`config.mk`:
```
export PLATFORM = asap7
export DESIGN_NAME = pll_lock_sequencer
export DESIGN_NICKNAME = d
export VERILOG_FILES = /design/src/rtl/pll_lock_sequencer.sv
export SDC_FILE = /design/constraint.sdc
export NUM_CORES = 1
export LEC_CHECK = 0
export ABC_AREA = 1
export BUFFER_PORTS_ARGS = -buffer_cell BUFx2_ASAP7_75t_R
export CORE_MARGIN = 2
export CORE_UTILIZATION = 50
export CORNER = BC
export CTS_CLUSTER_DIAMETER = 30
export CTS_CLUSTER_SIZE = 8
export DETAILED_ROUTE_END_ITERATION = 10
export PLACE_DENSITY = 0.69
export SLEW_MARGIN = 30
export SYNTH_ARGS = -nofsm -noshare
export SYNTH_HDL_FRONTEND = slang
export SYNTH_SLANG_ARGS = --single-unit
```
`constraint.sdc`:
```
# times in ps, capacitances in fF
create_clock -name i_clk -period 310 [get_ports i_clk]
set_input_delay 46.5 -clock i_clk [delete_from_list [all_inputs] [get_ports i_clk]]
set_output_delay 46.5 -clock i_clk [all_outputs]
set_load 1 [all_outputs]
```
`src/rtl/pll_lock_sequencer.sv`:
```
// rtl/pll_lock_sequencer.sv - PLL enable/areset sequencing, lock qualification and c0 reset release
// Runs on the board reference clock; the PLL lock input is resynchronised before use.
module pll_lock_sequencer #(
    parameter int RESET_CYCLES = 16,
    parameter int LOCK_TIMEOUT = 100000,
    parameter int LOCK_STABLE  = 1024,
    parameter int MAX_RETRIES  = 3,
    parameter int CNT_W        = 20
) (
    input  logic       i_clk,
    input  logic       i_rst,
    input  logic       i_pll_locked,
    input  logic       i_restart,
    output logic       o_pll_ena,
    output logic       o_pll_areset,
    output logic       o_sys_rst,
    output logic       o_lock_ok,
    output logic       o_fault,
    output logic [7:0] o_retry_cnt,
    output logic [2:0] o_state
);

    typedef enum logic [2:0] {
        ST_IDLE  = 3'd0,
        ST_ARST  = 3'd1,
        ST_WAIT  = 3'd2,
        ST_STAB  = 3'd3,
        ST_RUN   = 3'd4,
        ST_FAULT = 3'd5
    } state_t;

    localparam logic [CNT_W-1:0] CNT_ONE      = CNT_W'(1);
    localparam logic [CNT_W-1:0] ARST_LAST    = CNT_W'(RESET_CYCLES - 1);
    localparam logic [CNT_W-1:0] TIMEOUT_LAST = CNT_W'(LOCK_TIMEOUT - 1);
    localparam logic [CNT_W-1:0] STABLE_N     = CNT_W'(LOCK_STABLE);
    localparam logic [7:0]       MAX_R        = 8'(MAX_RETRIES);

    state_t           state_q, state_d;
    logic [CNT_W-1:0] cnt_q, cnt_d;
    logic [CNT_W-1:0] stab_q, stab_d;
    logic [7:0]       retry_q, retry_d;
    logic             lk_meta_q, lk_meta_d;
    logic             lk_s_q, lk_s_d;
    logic             pll_ena_q, pll_ena_d;
    logic             pll_areset_q, pll_areset_d;
    logic             sys_rst_q, sys_rst_d;
    logic             lock_ok_q, lock_ok_d;
    logic             fault_q, fault_d;
    logic             fail;
    logic [7:0]       retry_inc;

    assign retry_inc = retry_q + 8'd1;

    always_ff @(posedge i_clk) begin
        if (i_rst) begin
            state_q      <= ST_IDLE;
            cnt_q        <= '0;
            stab_q       <= '0;
            retry_q      <= '0;
            lk_meta_q    <= 1'b0;
            lk_s_q       <= 1'b0;
            pll_ena_q    <= 1'b0;
            pll_areset_q <= 1'b1;
            sys_rst_q    <= 1'b1;
            lock_ok_q    <= 1'b0;
            fault_q      <= 1'b0;
        end else begin
            state_q      <= state_d;
            cnt_q        <= cnt_d;
            stab_q       <= stab_d;
            retry_q      <= retry_d;
            lk_meta_q    <= lk_meta_d;
            lk_s_q       <= lk_s_d;
            pll_ena_q    <= pll_ena_d;
            pll_areset_q <= pll_areset_d;
            sys_rst_q    <= sys_rst_d;
            lock_ok_q    <= lock_ok_d;
            fault_q      <= fault_d;
        end
    end

    always_comb begin
        state_d   = state_q;
        cnt_d     = cnt_q;
        stab_d    = stab_q;
        retry_d   = retry_q;
        fail      = 1'b0;
        lk_meta_d = i_pll_locked;
        lk_s_d    = lk_meta_q;
        case (state_q)
            ST_IDLE: begin
                state_d = ST_ARST;
                cnt_d   = '0;
            end
            ST_ARST: begin
                if (cnt_q >= ARST_LAST) begin
                    state_d = ST_WAIT;
                    cnt_d   = '0;
                    stab_d  = '0;
                end else begin
                    cnt_d = cnt_q + CNT_ONE;
                end
            end
            // WAIT and STAB share one deadline; the stable count is zero in WAIT
            ST_WAIT, ST_STAB: begin
                if (cnt_q >= TIMEOUT_LAST) begin
                    fail = 1'b1;
                end else begin
                    cnt_d = cnt_q + CNT_ONE;
                    if (!lk_s_q) begin
                        state_d = ST_WAIT;
                        stab_d  = '0;
                    end else if (stab_q + CNT_ONE >= STABLE_N) begin
                        state_d = ST_RUN;
                        stab_d  = '0;
                        cnt_d   = '0;
                        retry_d = '0;
                    end else begin
                        state_d = ST_STAB;
                        stab_d  = stab_q + CNT_ONE;
                    end
                end
            end
            ST_RUN: begin
                if (!lk_s_q) begin
                    state_d = ST_ARST;
                    cnt_d   = '0;
                end
            end
            ST_FAULT: ;
            default: state_d = ST_IDLE;
        endcase

        if (fail) begin
            cnt_d  = '0;
            stab_d = '0;
            if (retry_inc >= MAX_R) begin
                state_d = ST_FAULT;
                retry_d = MAX_R;
            end else begin
                state_d = ST_ARST;
                retry_d = retry_inc;
            end
        end

        if (i_restart) begin
            state_d = ST_ARST;
            cnt_d   = '0;
            stab_d  = '0;
            retry_d = '0;
        end
    end

    // Outputs decode the next state so they change on the same edge as the state
    always_comb begin
        pll_ena_d    = 1'b1;
        pll_areset_d = (state_d == ST_IDLE) || (state_d == ST_ARST) || (state_d == ST_FAULT);
        sys_rst_d    = (state_d != ST_RUN);
        lock_ok_d    = (state_d == ST_RUN);
        fault_d      = (state_d == ST_FAULT);
    end

    assign o_pll_ena    = pll_ena_q;
    assign o_pll_areset = pll_areset_q;
    assign o_sys_rst    = sys_rst_q;
    assign o_lock_ok    = lock_ok_q;
    assign o_fault      = fault_q;
    assign o_retry_cnt  = retry_q;
    assign o_state      = state_q;

endmodule

```
==> impl_results.md, run 1 <==
- Max Cap Violations: 0
- Fin crit share: 78.9%
- # rows: 34
- FF+latch count, synth: 42
- Setup TNS: 0 ps
- Routed Antenna Nets: 0
- Power density cells: 7020 mW/mm²
- Area Overhead vs Synth: 5.22%
- Worst-Skew Late Latency: 43 ps
- Max transition margin: 76.6%
- Final worst path period need: 244 ps
- Sequential area share after synthesis: 26.9%
- Yosys top cell by area: DFFHQNx1
- 1st-iter DRT viols: 39
- Run status: complete, no violations
- Syn Inst Count: 343
- Max Used Layer: M5
- Total Wirelength: 678 µm
- Filler Cells Inserted: 483
- Pleak: 28.8 nW
- Worst vdd ir: 0.00255 V
- Min Hold Slack: 12.0 ps
- Setup slack after layout: 65.5 ps
- Cts hold-fix bufs: 0
- CTS buffer count: 5
- Die H: 13.5 µm
- F_max: 4090 MHz
- WL/cell: 1.60 µm
- Post-synth top cells: AOI21x1 (42), DFFHQNx1 (42), INVx1 (40)
- Mapped Area: 45.5 µm²
- Final hold vios: 0
- Starting Density: 52.5%
- Fin. max-slew vios: 0
- CP required: 341 ps
- CTS clock-pin slew for the worst setup and hold paths: 34 ps
- H-tree levels: 2
- Fin nets: 360
- Core ar.: 86.8 µm²
- WP data arrival: 275 ps
- TritonCTS clock tree: done
- Post-layout util: 55.2%
- RSZ-0062 raised after global routing: false
- Vias: 2623
- First-pass DRT Iterations: 3
- Dpl ws: 71.3 ps
- Ant diodes: 0
- Synth top area share: 26.9%
- Max clock buf depth: 2
- Via density: 6.17
- DIE AREA: 183 µm²
- GRT Util Overall: 4.84%
- Root Buffer: BUFx2
- Clock Skew: 4.64 ps
- CP max FO: 17
- Post-CTS Setup Repair Bufs: 0
- Syn_area_per_cell: 0.133 µm²
- DRT M2 WL: 294 µm
- Hold path cells: 2
- Worst Tran Pin Value: 74.9 ps
- Die span in x: 13.5 µm
- Ys flop type: DFFHQNx1
- Hpwl dp: 523 µm
- Yosys Warn Count: 1
- Fraction of layout cells with a size suffix above 1: 28.0%
- Sink Count: 42
- Worst Setup Start Kind: register
- Number of distinct library cells after synthesis: 29
- Total chip power: 0.336 mW
- Top post-synthesis cells by area: DFFHQNx1 (27%), AOI21x1 (11%), NAND3x1 (8.8%)
- Async S/R FF share, synth: 0%
- # resized after CTS: 0
- Type of the most critical hold path: in2reg
- M3 wire len: 342 µm
- Crit path capture type: register
- Io pins: 20
- Crit Path Category: reg2reg
- Pin count of the biggest net entering global routing: 26
- DR WL M4: 31 µm
- GPL Wtd Cong: 0.549
- Port bufs: 13
- Number of global-route vias before repair: 2516
- Drt drc: 0
- Grt ovf: 0
- Endpoints failing setup: 0
- First-pass GRT wire length: 1.17 mm
- R2R depth: 9
kinds of logic (layout without fill, tap and decap cells):
logic type / Yosys count / after routing / share of synthesized area (%)
xor gates and xnor gates: 19 / 19 / 6.69
other: 1 / 6 / 0.0961
buffers and inverters: 68 / 77 / 9.58
AOI/OAI and AO/OA: 76 / 76 / 18.6
DFF: 42 / 42 / 26.9
and+or+nand+nor: 137 / 137 / 38.1
flip-flops by register name, indices dropped and copies added, names as in the netlist, 2 cells and up:
signal and count:
o_retry_cnt 2, cnt_q 20, o_state 3, stab_q 10
area by class of cell:
type / instances / area (µm²) / area share, %
flip-flops and latches: 42 / 12.2 / 25.6
tie cells: 6 / 0.262 / 0.548
clock inverters: 3 / 0.248 / 0.518
multi-input cells: 232 / 28.9 / 60.3
clock buffers: 5 / 0.365 / 0.761
repair buffers: 18 / 1.50 / 3.14
well taps: 68 / 1.98 / 4.14
inverters: 51 / 2.42 / 5.05
routing by layer:
layer / track usage (%) / vias to the layer above
M2: 11.0 / 1452
M3: 9.73 / 58
M5: 1.10 / 0
M7: 0 / -
M6: 0 / 0
M4: 1.57 / 16
M1: - / 1097
through the flow:
stage,cells,cell area (µm²)
detailed placement,417,47.3
CTS,425,47.9
finish,425,47.9
global placement,417,47.3
floorplan,348,45.7
global route,425,47.9
cells in the final DEF (no fill, tap or decap), drive strengths merged, types with 11 or more instances in the layout:
cell type	instances
NOR2	35
AND2	11
DFFHQN	42
AOI21	42
INV	54
AND3	11
BUF	23
NAND3	33
AO21	13
XOR2	18
OAI21	19
NAND2	35
critical path, cell delays in order, from the launching register on:
cell and delay, ps:
DFFHQNx1 59, NOR2x2 19, NAND3x1 22, INVx2 8, AOI21x1 9, OAI21x1 18, NAND2x2 22, NAND2x2 26
BUFx6f 28, AOI21x1 14
worst paths after layout:
kind                               start                     end  slack [ps]
setup reg to reg  cnt_q[10]$_SDFFE_PP0P_  stab_q[5]$_SDFFE_PP0P_          66
hold / removal                     i_rst       o_pll_ena$_DFF_P_          12
hold reg to reg     lk_meta_q$_SDFF_PP0_       lk_s_q$_SDFF_PP0_          32
setup / recovery  cnt_q[10]$_SDFFE_PP0P_  stab_q[5]$_SDFFE_PP0P_          66
power breakdown:
group	total, mW	internal, mW	switching (mW)	leakage, nW
sequential	0.205	0.204	0.00120	6.81
clock	0.106	0.0289	0.0773	0.397
combinational	0.0247	0.00724	0.0175	21.6
Power figures use the tool's default switching activity.
==> run 2: changes to the inputs <==
- clock period: 310 -> 240 ps (I/O delays scaled with it)
==> run 2 against run 1 <==
Against the previous run:
- sequential share of layout area shrank 0.56 points
- count of clock-buffer cells in the layout grew 2
- core utilization grew 1.2 points
- largest power group unchanged
- highest routed layer unchanged
==> impl_results.md, run 2 (synthesis results as in run 1) <==
- Hpwl dp: 544 µm (+4.0%)
- CTS buffer count: 5 (unchanged)
- Drt drc: 0 (unchanged)
- Core ar.: 86.8 µm² (unchanged)
- Crit Path Category: reg2reg
- Final worst path period need: 229 ps (-15.6 ps)
- Worst Setup Start Kind: register
- CTS clock-pin slew for the worst setup and hold paths: 29 ps (-5 ps)
- FF-to-FF setup slack: 11 ps (-54 ps)
- Clock Power Share: 36.5% (+4.9 points)
- DR WL M4: 45 µm (+45%)
- Vias: 2654 (+1.2%)
- Worst Tran Pin Value: 80.3 ps (+5.38 ps)
- Worst-Skew Late Latency: 40 ps (-2 ps)
- Port bufs: 13 (unchanged)
- First-pass GRT wire length: 1.17 mm (-0.26%)
- Placed cells: 426 (+2.2%)
- Finished Layout Cells: 433 (+1.9%)
- DIE AREA: 183 µm² (unchanged)
- Fin. max-slew vios: 0 (unchanged)
- Grt ovf: 0 (unchanged)
- Cts hold-fix bufs: 0 (unchanged)
- Max transition margin: 74.9% (-1.7 points)
- Crit path cell chain: NOR2x2 -> NAND3x2 -> NOR3x2 -> AOI21x1 -> NOR2x2 -> INVx3 -> AOI21x1 -> NOR3x2
- Multi-input logic area: 28.9 µm² (unchanged)
- Via density: 6.13 (-0.69%)
- Largest Register: cnt_q
- Number of global-route vias before repair: 2540 (+0.95%)
- Area Overhead vs Synth: 7.56%
- Fin nets: 369 (+2.5%)
- Sink Count: 42 (unchanged)
- Ant diodes: 0 (unchanged)
- Endpoints failing setup: 0 (unchanged)
- Cell Int Power: 0.359 mW (+50%)
- Filler Cells Inserted: 481 (-0.41%)
- Io pins: 20 (unchanged)
- Pin count of the biggest net entering global routing: 14 (-46%)
- First-pass DRT Iterations: 3 (unchanged)
- Setup slack after layout: 11.1 ps (-54.4 ps)
- Max clock buf depth: 2 (unchanged)
- TritonCTS clock tree: done
- Max stage delay on crit path: 53 ps (-6 ps)
- # resized after CTS: 0 (unchanged)
- F_max: 4370 MHz (+6.8%)
- # rows: 34 (unchanged)
- DRT M2 WL: 285 µm (-3.1%)
- Fraction of layout cells with a size suffix above 1: 29.6% (+1.6 points)
- Run status: complete, no violations
- Gate power share: 7.3% (about the same)
- Die span in x: 13.5 µm (unchanged)
- Total chip power: 0.471 mW (+40%)
- WP data arrival: 259 ps (-16 ps)
- CP max FO: 13 (-4)
- Total Wirelength: 681 µm (+0.44%)
- Routed Antenna Nets: 0 (unchanged)
- Crit path capture type: register
- Power density cells: 9610 mW/mm² (+37%)
- Max Used Layer: M5
- CP required: 270 ps (-71 ps)
- Leading cell types in the layout, fill and taps excluded: AOI21x1 (42), DFFHQNx1 (42), INVx1 (40)
- Reg area: 12.2 µm² (unchanged)
- H-tree levels: 2 (unchanged)
- CP max-delay cell: DFFHQNx1
- Largest register FFs: 20 (unchanged)
- M3 wire len: 339 µm (-0.88%)
- Type of the most critical hold path: in2reg
- 1st-iter DRT viols: 61 (+56%)
- Starting Density: 52.5% (unchanged)
- GPL Wtd Cong: 0.548 (-0.24%)
- RSZ-0062 raised after global routing: false
- Die H: 13.5 µm (unchanged)
- GRT Util Overall: 4.84% (-0.0054 points)
- Post-CTS Setup Repair Bufs: 0 (unchanged)
- Root Buffer: BUFx2
- Setup TNS: 0 ps (unchanged)
- Switching Fraction: 23.7% (-4.8 points)
- WL/cell: 1.57 µm (-1.4%)
- Dpl ws: 14.6 ps (-56.7 ps)
- Sequential share of power: 56.2% (-4.8 points)
- Worst vdd ir: 0.00311 V (+22%)
- Switch Pwr: 0.112 mW (+16%)
- Max Cap Violations: 0 (unchanged)
- Pleak: 30.3 nW (+5.1%)
- Fin crit share: 95.4% (+16 points)
- Final hold vios: 0 (unchanged)
- Clock Skew: 3.74 ps (-0.898 ps)
-- run 2: through the flow --
stage | cell area [µm²] | util [%] | hold WS [ps]
after floorplan | 45.7 | - | 29.8
after global placement | 48.1 | 55.5 | 30.8
after detailed placement | 48.1 | 55.5 | 30.7
after CTS | 49.0 | 56.4 | 3.54
after global routing | 49.0 | 56.4 | 1.73
final | 49.0 | 56.4 | 5.05
-- run 2: worst paths after layout --
path	startpoint	end	cells past startpoint
hold reg to reg	lk_meta_q$_SDFF_PP0_	lk_s_q$_SDFF_PP0_	1
hold / removal	i_pll_locked	lk_meta_q$_SDFF_PP0_	2
setup / recovery	stab_q[0]$_SDFFE_PP0P_	cnt_q[0]$_SDFFE_PP0P_	8
setup reg to reg	stab_q[0]$_SDFFE_PP0P_	cnt_q[0]$_SDFFE_PP0P_	8
-- run 2: power by group through the flow --
stage	combinational (mW)	clock (mW)	sequential, mW
4_1_cts	0.0344	0.174	0.265
3_3_place_gp	0.0343	0	0.275
5_1_grt	0.0357	0.181	0.265
2_1_floorplan	0.0327	0	0.275
6_report	0.0342	0.172	0.265
3_5_place_dp	0.0343	0	0.275
-- run 2: per-layer routing --
layer	vias up	global-route usage, %
M7	-	0
M5	0	1.03
M4	15	1.77
M6	0	0
M1	1113	-
M2	1456	10.8
M3	70	9.86
-- run 2: final cells by class --
class / count / share of cell area, %
multi-input cells: 232 / 59.0
flip-flops and latches: 42 / 25.0
inverters: 51 / 4.94
repair buffers: 27 / 4.79
well taps: 68 / 4.05
clock buffers: 7 / 1.70
tie cells: 6 / 0.536
-- run 2: critical path: cells and delay by family (launching register included) --
| kind | cells | cell delay [ps] |
|---|---|---|
| AND/OR/NAND/NOR | 5 | 81 |
| flip-flops | 1 | 53 |
| AO/OA/AOI/OAI | 2 | 43 |
| buffers and inverters | 1 | 27 |
==> run 3: changes to the inputs <==
- CORE_ASPECT_RATIO: unset -> 1.1
==> run 3 against run 2 <==
Against the previous run:
- sequential power about the same
- cell count increased by 0.69%
- first-iteration DRC count decreased by 21%
- clock skew decreased by 0.13 ps
- via count decreased by 1.3%
- wire length decreased by 0.29%
- largest power group unchanged
==> impl_results.md, run 3 (synthesis results as in run 1) <==
- Largest register FFs: 20 (unchanged)
- Gate power share: 8.2% (+0.9 points)
- Drt drc: 0 (unchanged)
- First-pass GRT wire length: 1.18 mm (+0.77%)
- TritonCTS clock tree: done
- DIE AREA: 183 µm² (about the same)
- Die span in x: 13.1 µm (-3.3%)
- Worst R2R Start: cnt_q[10]$_SDFFE_PP0P_
- Min Hold Slack: 4.07 ps (-0.978 ps)
- Pleak: 29.7 nW (-1.9%)
- Total Wirelength: 679 µm (-0.29%)
- Run status: complete, no violations
- Area Overhead vs Synth: 7.01%
- Final hold vios: 0 (unchanged)
- First-pass DRT Iterations: 2 (-1)
- Pin count of the biggest net entering global routing: 21 (+7)
- Fin. max-slew vios: 0 (unchanged)
- Finished Layout Cells: 436 (+0.69%)
- CP max FO: 20 (+7)
- Starting Density: 51.9% (-0.54 points)
- Routed Antenna Nets: 0 (unchanged)
- Grt ovf: 0 (unchanged)
- Crit path capture type: register
- Ant diodes: 0 (unchanged)
- Fraction of layout cells with a size suffix above 1: 29.4% (-0.19 points)
- WP data arrival: 257 ps (-3 ps)
- Power density cells: 8790 mW/mm² (-8.5%)
- Cts hold-fix bufs: 0 (unchanged)
- CTS clock-pin slew for the worst setup and hold paths: 29 ps (about the same)
- Switching Fraction: 26.2% (+2.5 points)
- Clock Power Share: 30.0% (-6.5 points)
- R2R depth: 9 (+1)
- Type of the most critical hold path: in2reg
- Io pins: 20 (unchanged)
- CP required: 270 ps (about the same)
- Max clock buf depth: 2 (unchanged)
- GRT Util Overall: 4.82% (-0.022 points)
- Core ar.: 87.7 µm² (+1.0%)
- Hold wc startpoint: i_rst
- Cell Int Power: 0.316 mW (-12%)
- Endpoints failing setup: 0 (unchanged)
- Worst Setup Start Kind: register
- Hold path cells: 2 (unchanged)
- Reg-to-Reg End: cnt_q[7]$_SDFFE_PP0P_
- RSZ-0062 raised after global routing: false
- Die H: 14.0 µm (+3.4%)
- GPL Wtd Cong: 0.523 (-4.5%)
- # rows: 36 (+5.9%)
- 1st-iter DRT viols: 48 (-21%)
- Switch Pwr: 0.112 mW (+0.46%)
- Hold Path End: o_pll_ena$_DFF_P_
- Hpwl dp: 527 µm (-3.2%)
- Sequential share of power: 61.8% (+5.6 points)
- # resized after CTS: 0 (unchanged)
- Worst vdd ir: 0.00229 V (-26%)
- Crit Path Category: reg2reg
- Via density: 6.01 (-2.0%)
- Post-CTS Setup Repair Bufs: 0 (unchanged)
- Max Cap Violations: 0 (unchanged)
- Worst-Skew Late Latency: 40 ps (about the same)
- Fin nets: 367 (-0.54%)
- Worst Tran Pin Value: 79.1 ps (-1.16 ps)
- Number of global-route vias before repair: 2602 (+2.4%)
- Setup TNS: 0 ps (unchanged)
- FF-to-FF setup slack: 13 ps (+2 ps)
- Fin crit share: 94.5% (-0.83 points)
- Largest Register: cnt_q
- Port bufs: 13 (unchanged)
- Final worst path period need: 227 ps (-1.99 ps)
- Clock Skew: 3.60 ps (-0.134 ps)
- Placed inst area: 48.1 µm² (unchanged)
- Vias: 2619 (-1.3%)
- Sink Count: 42 (unchanged)
- Root Buffer: BUFx2
- Leading cell types in the layout, fill and taps excluded: AOI21x1 (42), DFFHQNx1 (42), INVx1 (40)
- F_max: 4410 MHz (+0.88%)
- WL/cell: 1.56 µm (-0.98%)
- Max transition margin: 75.3% (+0.36 points)
- Placed cells: 428 (+0.47%)
- CTS buffer count: 5 (unchanged)
- Post-layout instance area: 48.7 µm² (-0.51%)
- H-tree levels: 2 (unchanged)
[run 3: cell count changes in the layout (fill, tap and decap cells not counted)]
| cell | before | now |
|---|---|---|
| BUFx12 | 2 | 0 |
| BUFx2 | 18 | 20 |
| INVx3 | 2 | 3 |
| BUFx6f | 3 | 4 |
| BUFx3 | 11 | 8 |
[run 3: final cells by class]
cell class / count / area (µm²)
Fill cell: 481 / 38.9
Multi-Input combinational cell: 232 / 28.9
Sequential cell: 42 / 12.2
Inverter: 51 / 2.42
Timing Repair Buffer: 25 / 2.23
Tap cell: 72 / 2.10
Clock buffer: 7 / 0.510
Tie cell: 6 / 0.262
Clock inverter: 1 / 0.0729
[run 3: worst max-delay path by stage]
| stage | start | endpoint | slack [ps] |
|---|---|---|---|
| after global placement | cnt_q[10]$_SDFFE_PP0P_ | cnt_q[12]$_SDFFE_PP0P_ | 19 |
| after global routing | cnt_q[0]$_SDFFE_PP0P_ | cnt_q[9]$_SDFFE_PP0P_ | 1 |
| after CTS | cnt_q[10]$_SDFFE_PP0P_ | cnt_q[16]$_SDFFE_PP0P_ | 15 |
| after floorplan | cnt_q[10]$_SDFFE_PP0P_ | cnt_q[0]$_SDFFE_PP0P_ | 27 |
| final | cnt_q[10]$_SDFFE_PP0P_ | cnt_q[7]$_SDFFE_PP0P_ | 13 |
| after detailed placement | cnt_q[10]$_SDFFE_PP0P_ | cnt_q[12]$_SDFFE_PP0P_ | 17 |
[run 3: per-stage QoR]
| step | worst slack (ps) | total power [mW] | util [%] |
|---|---|---|---|
| 6_report | 13.1 | 0.428 | 55.6 |
| 5_1_grt | 1.32 | 0.442 | 55.6 |
| 4_1_cts | 15.0 | 0.433 | 55.6 |
| 3_5_place_dp | 17.1 | 0.310 | 54.9 |
| 3_3_place_gp | 19.1 | 0.310 | 54.9 |
| 2_1_floorplan | 26.9 | 0.308 | - |
[run 3: worst max-delay path, stage by stage (launching register included)]
cell and delay [ps]:
DFFHQNx1 58, NOR2x2 18, NAND3x1 22, INVx2 8, AOI21x1 9, OAI21x1 18, NAND2x2 22, NAND2x2 14
BUFx6f 25, AOI21x1 14
[run 3: per-layer routing]
| metal | wire (µm) | share of wire [%] | vias to the layer above | global-route usage [%] |
|---|---|---|---|---|
| M1 | - | - | 1111 | - |
| M2 | 274 | 40 | 1424 | 10.6 |
| M3 | 354 | 52 | 64 | 10.1 |
| M4 | 31 | 4.6 | 20 | 1.24 |
| M5 | 18 | 2.7 | 0 | 1.30 |
| M6 | 0 | 0 | 0 | 0 |
| M7 | 0 | 0 | - | 0 |
[run 3: power groups by stage]
stage	Clock [mW]	Combinational, mW	Sequential, mW
finish	0.129	0.0350	0.265
global route	0.141	0.0367	0.265
CTS	0.133	0.0353	0.265
detailed placement	0	0.0352	0.275
global placement	0	0.0351	0.275
floorplan	0	0.0327	0.275
